## config.mk

```make
export PLATFORM = ihp-sg13g2
export DESIGN_NAME = fp_sat_counter
export DESIGN_NICKNAME = d
export VERILOG_FILES = /design/src/rtl/fp_sat_counter.sv
export SDC_FILE = /design/constraint.sdc
export NUM_CORES = 1
export LEC_CHECK = 0
export ABC_AREA = 1
export BUFFER_PORTS_ARGS = -buffer_cell sg13g2_buf_2
export CAP_MARGIN = 25
export CORE_MARGIN = 20
export CORE_UTILIZATION = 56
export CTS_CLUSTER_DIAMETER = 80
export DETAILED_ROUTE_END_ITERATION = 7
export PLACE_DENSITY = 0.9
export SETUP_SLACK_MARGIN = 0.02
export SYNTH_ARGS = -nofsm -noshare
export SYNTH_HDL_FRONTEND = slang
export SYNTH_SLANG_ARGS = --single-unit
```

## constraint.sdc

```tcl
create_clock -name clk -period 3.55 [get_ports clk]
set_input_delay 0.71 -clock clk [delete_from_list [all_inputs] [get_ports clk]]
set_output_delay 0.71 -clock clk [all_outputs]
set_load 0.01 [all_outputs]
```

## src/rtl/fp_sat_counter.sv

```systemverilog
// Saturating up-counter.
//   clk, rst_n : clock, asynchronous active-low reset
//   clr        : synchronous clear, wins over inc
//   inc        : count by one; holds at all-ones instead of wrapping
//   q          : current count
module fp_sat_counter #(
  parameter int W = 32
) (
  input  logic         clk,
  input  logic         rst_n,
  input  logic         clr,
  input  logic         inc,
  output logic [W-1:0] q
);

  logic [W-1:0] cnt_q, cnt_d;

  always_comb begin
    cnt_d = cnt_q;
    if (clr)
      cnt_d = '0;
    else if (inc && (cnt_q != {W{1'b1}}))
      cnt_d = cnt_q + W'(1);
  end

  always_ff @(posedge clk or negedge rst_n) begin
    if (!rst_n) cnt_q <= '0;
    else        cnt_q <= cnt_d;
  end

  assign q = cnt_q;

endmodule

```

* Yosys cells after proc, flatten, opt, wreduce, memory -nomap -nowiden
Index checks and enable logic that the tools add are counted.
W data, S select, Z words.
** Word-level totals
- Flip-flop bits (word level) :: 32
- Bits of input ports :: 4
- Output and inout bits :: 32
- Logic and storage cells :: 7
** Operators by class
- Add/subtract/negate cells :: 1
- Eq/ne operators :: 1
- Muxes and demuxes :: 2
- Reduce and logical (&&, ||, !) cells :: 2
** Operators by type and width (count)
- $mux W32 :: 2
- $add A32 B1 Y32 const B :: 1
- $ne A32 B32 Y1 const B :: 1
- $reduce_bool A2 Y1 :: 1
- $logic_and A1 B1 Y1 :: 1

* Longest topological paths before layout
Gate-level depths: netlist (run 1).
- Depth in word-level cells :: 4
- Gate-level depth with buffers :: 18
- Mapped depth without buffers :: 18

* Worst setup path after synthesis (run 1)
No wires, ideal clock.
- Kind :: reg2reg
- Start point :: register cnt_q[0] (netlist: q[0])
- End point :: register cnt_q[30] (netlist: q[30])
- Setup time :: 119 ps
- Arrival :: 2610 ps
- Required time :: 3431 ps
- Path slack :: 820 ps
- Stages on the path, launching flop included :: 19
- Buffers on the path :: 1
- Cell sequence :: dfrbpq_1 -> nand2_2 -> nor3_2 -> nand4_1 -> nor3_2 -> nand4_1 -> nor3_2 -> nand4_1 -> nor3_2 -> nand4_1 -> nor3_2 -> nand4_1 -> nor3_2 -> nand3_1 -> nand2_2 -> nand2_2 -> buf_2 -> nand2_1 -> nand2_1
** On the way
- Longest elaborated chain between the ends :: 3
- Elaborated cells between the ends (all ways) :: 6
- Those cells by class :: 1 x add/sub; 1 x eq/ne; 2 x mux; 2 x reduce/logical
** Ends and longest elaborated chain
- start: declaration :: RTL line 16 : logic [W-1:0] cnt_q, cnt_d;
- start signal: assignment :: RTL line 28 : else cnt_q <= cnt_d;
- $add A32 B1 Y32 / $ne A32 B32 Y1 (equally long branches) :: RTL line 23, 22
- $mux W32 / $logic_and A1 B1 Y1 (equally long branches) :: RTL line 22 : else if (inc && (cnt_q != {W{1'b1}}))
- $mux W32 / $reduce_bool A2 Y1 (equally long branches)
Several ways; a longest one is shown, not always the timed one. The select of a mux whose other input is x is not followed.
A chain may end at the register's enable or synchronous reset.

* Worst setup path in the final report (run 1)
- Start point :: register cnt_q[0] (netlist: q[0])
- End point :: register cnt_q[24] (netlist: q[24])
The elaborated chain is that of the path after synthesis.

==> results of run 1 <==
[tightest hold or removal path, delay by kind of cell, from the launching register on]
family | cells | cell delay, ns
simple gates | 1 | 0.03
compound gates | 1 | 0.05
flops | 1 | 0.20
[layout make-up]
cell class,instances,area (um^2)
Clock buffer,9,131
Inverter,30,163
Timing Repair Buffer,63,521
Multi-Input combinational cell,186,1570
Fill cell,293,1590
Sequential cell,32,1570
[layer usage]
layer   part of all wire (%)  GRT usage, %  wire (um)
Metal2                    55          18.8       3660
Metal4                   3.8             0        255
Metal3                    41          9.73       2730
Metal5                     0             0          0
[final timing paths]
check	from	end	slack, ns
max	q[0]	q[24]	0.31
min	q[31]	q[31]	0.32
max reg2reg	q[0]	q[24]	0.31
min reg2reg	q[31]	q[31]	0.32
max in group asynchronous	rst_n	q[16]	2.32
min in group asynchronous	rst_n	q[4]	0.71
[placed cells by master, fill, tap and decap left out]
cell type,synthesis,final
nor4_1,1,1
nand3_1,32,32
buf_4,0,9
a21oi_1,2,2
nand4_1,8,8
nor3_1,28,28
buf_1,9,28
nand2_1,70,70
nor2_1,34,34
dfrbpq_1,32,32
nand2_2,3,3
xnor2_1,1,1
xor2_1,1,1
nor3_2,6,6
buf_2,2,35
inv_1,30,30
[stage by stage]
stage / cells / util [%] / setup slack [ns]
final: 320 / 71.3 / 0.314
after floorplan: 259 / - / 0.820
after CTS: 315 / 70.6 / 0.244
after detailed placement: 306 / 68.3 / 0.258
after global placement: 306 / 68.3 / 0.474
after global routing: 320 / 71.3 / 0.0468
[cell families after synthesis]
kind of cell	share of synthesized area [%]
AND/OR/NAND/NOR	45.1
AO/OA/AOI/OAI	0.535
flip-flops	46.3
XOR/XNOR	0.857
buffers and inverters	7.28
[power by group]
group / switching, W / internal, W
clock network: 0.0000819 / 0.0000925
logic: 0.0000223 / 0.00000815
registers: 0.00000215 / 0.000490
total: 0.000106 / 0.000591
==> summary.txt, run 1 <==
Logic synthesis
  – Synthesized cell area: 3390 um^2
  – Synth top area share: 46.3%
  – Post-Syn Nets: 263
  – Most numerous cell in the Yosys netlist: nand2_1
  – Yosys warnings: 1
  – Area contributors post-synth: dfrbpq_1 46%, nand2_1 15%, nand3_1 8.6%, nor3_1 7.5%, nor2_1 7.3%
  – Seq/Total Area, Yosys: 46.3%
  – Synthesized netlist cell count: 259
  – Seq cells post-synth: 32
  – Netlist cell types: 15
  – Post-synth top cells: 70 x nand2_1, 34 x nor2_1, 32 x dfrbpq_1, 32 x nand3_1, 30 x inv_1
  – Synth Area per Inst: 13.1 um^2
  – Top FF cell, synth: dfrbpq_1
  – Post-synth top area cell: dfrbpq_1

STA
  – Max-fanout violation count: 0
  – Fin. max-slew vios: 0
  – Hold Slack: 0.322 ns
  – # setup viols final: 0
  – RSZ-0062 raised after global routing: no
  – FMAX: 309 MHz
  – Slew @ Worst Pin: 0.244 ns
  – Headroom to the max-slew limit: 90.3%
  – Final hold vios: 0
  – Setup tns final: 0 ns
  – Clk_skew: 0.00563 ns
  – Period utilization: 91.2%
  – Post-layout min period: 3.24 ns

GRT
  – Initial antenna violation count: 0
  – First-pass GRT wire length: 10700 um
  – GRT Total Usage: 6.83%
  – Aggregate global routing overflow: 0
  – Vias in the first global route: 1772
  – Maximum number of pins on one net before global-route repair: 9

Route
  – Post-route DRC violation count: 0
  – Routed vias/inst: 5.73
  – Initial drt markers: 132
  – Routed Antenna Nets: 0
  – WL/cell: 20.8 um
  – Vias: 1834
  – Final wirelength: 6650 um
  – Iteration count of the initial detailed-routing pass: 4

Cells and area
  – Share of layout cells above drive strength 1: 16.6%
  – Area added between synthesis and finish: 16.8%
  – Antenna cells: 0
  – Final instance area: 3960 um^2
  – Max reg flops: 32
  – Nets: 326

Clock network
  – Hold Buf Count CTS: 0
  – Max Root-Sink Buffers: 2
  – Cts bufs inserted: 9
  – Post-CTS resize count: 0
  – Root buf cell: buf_4
  – Postcts setup bufs: 0
  – CTS HTree Levels: 3
  – CTS tree: built
  – Sink Count: 32
  – CTS clk-pin slew, worst paths: 0.04 ns
  – Clk Latency, worst-skew pair: 0.22 ns

Critical path
  – Cell at the slowest stage of the critical path: dfrbpq_1
  – CP cell instances: nand2_2 -> nor3_2 -> nand4_1 -> nor3_2 -> nand4_1 -> nor3_2 -> nand4_1 -> nor3_2 -> nand4_1 -> nor3_2 -> nand4_1 -> nor3_2 -> nand3_1 -> nand2_2 -> buf_1 -> buf_1 -> nand3_1 -> nand2_1
  – R2R depth: 18
  – Critical path depth in cells: 18
  – Setup crit end kind: flop
  – CP max FO: 6
  – Crit-path max cell delay: 0.24 ns
  – Most frequent CP cell: nor3_2
  – Largest delay share family, worst path: simple AND/OR/NAND/NOR gates
  – Buffer and inverter count on the worst path: 2
  – Req. time, crit path: 3.65 ns
  – Worst EP arrival: 3.34 ns
  – CP Class: reg -> reg
  – Startpoint Class: flop

Floorplanning
  – Tapcells: 0
  – Area of the die: 13900 um^2
  – Core Area: 5550 um^2
  – Initial core utilization: 61.1%
  – Die width: 118 um
  – Overall die height: 118 um
  – I/O pins: 36
  – Rows: 19

Flow run
  – Max-cap violation count: 0

Power
  – Power per cell area: 176 nW/um^2
  – Total chip power: 0.000697 W
  – Peak supply drop: 1.60 mV
  – LEAKAGE: 114 nW

Run status
  – Status: finished clean

Placement
  – Post-DP Area: 3790 um^2
  – RePlAce Congestion: 0.477
  – PortBufs: 35
  – Final HPWL DP: 5120 um

Worst hold path
  – HP Class: reg -> reg
  – Worst Hold Depth: 2
No activity file was read; power rests on OpenSTA's default activity.
==> run 2, diff against run 1 <==
Settings changed: RECOVER_POWER set to 50, SKIP_LAST_GASP set to 1.
==> run 2 against run 1 <==
Via count decreased by 0.76%. Combinational power is essentially flat. Highest routed layer unchanged. Register-to-register slack about the same. Critical path depth stayed put. First-iteration DRC count fell by 11%. Flip-flop and latch count did not move. Routed wire length is essentially flat. Sequential power about the same. Setup slack improved by 0.011 ns. Global-route usage stayed put. Clock-buffer cell count is the same.
==> summary.txt, run 2 (synthesized netlist as in run 1, its figures left out) <==
Run status
  – Status: finished clean

Power
  – Clk pwr share: 25.0% (about the same)
  – P_int: 0.000591 W (about the same)
  – Switching pwr: 0.000106 W (-0.12%)
  – LEAKAGE: 113 nW (-0.61%)
  – Total chip power: 0.000697 W (about the same)
  – Sequential Power Share: 70.7% (about the same)
  – Gate power share: 4.3% (about the same)
  – Power per cell area: 177 nW/um^2 (+0.73%)
  – Peak supply drop: 1.11 mV (-30%)
  – Switching part of the total: 15.2% (about the same)

Floorplanning
  – Area of the die: 13900 um^2 (unchanged)
  – Initial core utilization: 61.1% (unchanged)
  – Tapcells: 0 (unchanged)
  – I/O pins: 36 (unchanged)
  – Core Area: 5550 um^2 (unchanged)
  – Die width: 118 um (unchanged)
  – Rows: 19 (unchanged)
  – Overall die height: 118 um (unchanged)

STA
  – Post-layout min period: 3.22 ns (-0.0112 ns)
  – Final hold vios: 0 (unchanged)
  – Clk_skew: 0.00563 ns (+0.00000336 ns)
  – Fin. max-slew vios: 0 (unchanged)
  – Period utilization: 90.8% (-0.32 points)
  – Slew @ Worst Pin: 0.240 ns (-0.00392 ns)
  – FMAX: 310 MHz (+0.35%)
  – # setup viols final: 0 (unchanged)
  – Headroom to the max-slew limit: 90.4% (+0.16 points)
  – Hold Slack: 0.317 ns (-0.00454 ns)
  – Max-fanout violation count: 0 (unchanged)
  – Final setup margin: 0.325 ns (+0.0112 ns)
  – Setup tns final: 0 ns (unchanged)
  – RSZ-0062 raised after global routing: no

Clock network
  – Clk Latency, worst-skew pair: 0.22 ns (about the same)
  – Max Root-Sink Buffers: 2 (unchanged)
  – Root buf cell: buf_4
  – Cts bufs inserted: 9 (unchanged)
  – CTS tree: built
  – CTS HTree Levels: 3 (unchanged)
  – CTS clk-pin slew, worst paths: 0.04 ns (about the same)
  – Sink Count: 32 (unchanged)

Route
  – Post-route DRC violation count: 0 (unchanged)
  – Routed vias/inst: 5.69 (-0.76%)
  – Iteration count of the initial detailed-routing pass: 4 (unchanged)
  – Final wirelength: 6640 um (about the same)
  – WL/cell: 20.8 um (about the same)
  – Routed Antenna Nets: 0 (unchanged)
  – Initial drt markers: 117 (-11%)
  – Vias: 1820 (-0.76%)

GRT
  – Maximum number of pins on one net before global-route repair: 9 (unchanged)
  – First-pass GRT wire length: 10700 um (unchanged)
  – GRT Total Usage: 6.83% (unchanged)
  – Initial antenna violation count: 0 (unchanged)
  – Vias in the first global route: 1772 (unchanged)
  – Aggregate global routing overflow: 0 (unchanged)

Placement
  – PortBufs: 35 (unchanged)
  – Pre-CTS WS: 0.258 ns (unchanged)
  – Final HPWL DP: 5120 um (unchanged)
  – RePlAce Congestion: 0.477 (unchanged)

Cells and area
  – Antenna cells: 0 (unchanged)
  – Most frequent cells in the layout: 70 x nand2_1, 45 x buf_1, 34 x nor2_1
  – Layout Utilization: 70.7% (-0.56 points)
  – Nets: 326 (unchanged)
  – Most common cell after layout, fill and taps aside: nand2_1
  – Max reg flops: 32 (unchanged)
  – Area added between synthesis and finish: 15.8%
  – Fillers: 302 (+3.1%)
  – Share of layout cells above drive strength 1: 11.3% (-5.3 points)

Critical path
  – CP max FO: 6 (unchanged)
  – Setup crit end kind: flop
  – Worst EP arrival: 3.32 ns (-0.02 ns)
  – Startpoint Class: flop
  – CP Class: reg -> reg
  – Req. time, crit path: 3.65 ns (about the same)

Flow run
  – Max-cap violation count: 0 (unchanged)

Worst hold path
  – HP Class: reg -> reg
[run 2: cell count changes in the layout (fill, tap and decap cells not counted)]
cell,previous run,this run
buf_1,28,45
buf_2,35,18
[run 2: final timing paths]
| kind | slack, ns | startpoint | depth (start not counted) | end |
|---|---|---|---|---|
| worst max-delay path | 0.33 | q[0] | 18 | q[24] |
| worst min register to register | 0.32 | q[31] | 2 | q[31] |
| worst max register to register | 0.33 | q[0] | 18 | q[24] |
| min in group asynchronous | 0.78 | rst_n | 1 | q[4] |
| max in group asynchronous | 2.25 | rst_n | 3 | q[16] |
| worst min-delay path | 0.32 | q[31] | 2 | q[31] |
[run 2: layer usage]
metal   vias to the layer above  GRT usage [%]  wire, um
Metal1                      979              -         -
Metal2                      797           18.8      3720
Metal3                       44           9.73      2700
Metal4                        0              0       223
Metal5                        -              0         0
[run 2: area by class of cell]
class	instances	area [um^2]	area share (%)
Multi-Input combinational cell	186	1570	40.1
Sequential cell	32	1570	39.9
Timing Repair Buffer	63	490	12.5
Inverter	30	163	4.16
Clock buffer	9	131	3.33
[run 2: critical path, cell delays in order, from the launching register on]
cell      delay (ns)
dfrbpq_1        0.24
nand2_2         0.09
nor3_2          0.13
nand4_1         0.20
nor3_2          0.18
nand4_1         0.21
nor3_2          0.18
nand4_1         0.22
nor3_2          0.16
nand4_1         0.21
nor3_2          0.17
nand4_1         0.24
nor3_2          0.16
nand3_1         0.16
nand2_2         0.10
buf_1           0.15
buf_1           0.15
nand3_1         0.10
nand2_1         0.06
[run 2: repair_timing]
action / CTS / global route
gates resized for setup: 0 / 0
setup buffers: 0 / 5
endpoints found under the setup margin: 0 / 30
hold buffers: 0 / 0
[run 2: per-stage QoR]
step                std cells  area, um^2
detailed placement        306        3790
global placement          306        3790
CTS                       315        3920
finish                    320        3930
floorplan                 259        3390
global route              320        3930
[run 2: power by group through the flow]
stage | sequential [W] | clock [W] | combinational, W
6_report | 0.000492 | 0.000174 | 0.0000302
5_1_grt | 0.000492 | 0.000193 | 0.0000336
4_1_cts | 0.000492 | 0.000178 | 0.0000305
3_5_place_dp | 0.000498 | 0 | 0.0000304
3_3_place_gp | 0.000497 | 0 | 0.0000294
2_1_floorplan | 0.000498 | 0 | 0.0000139
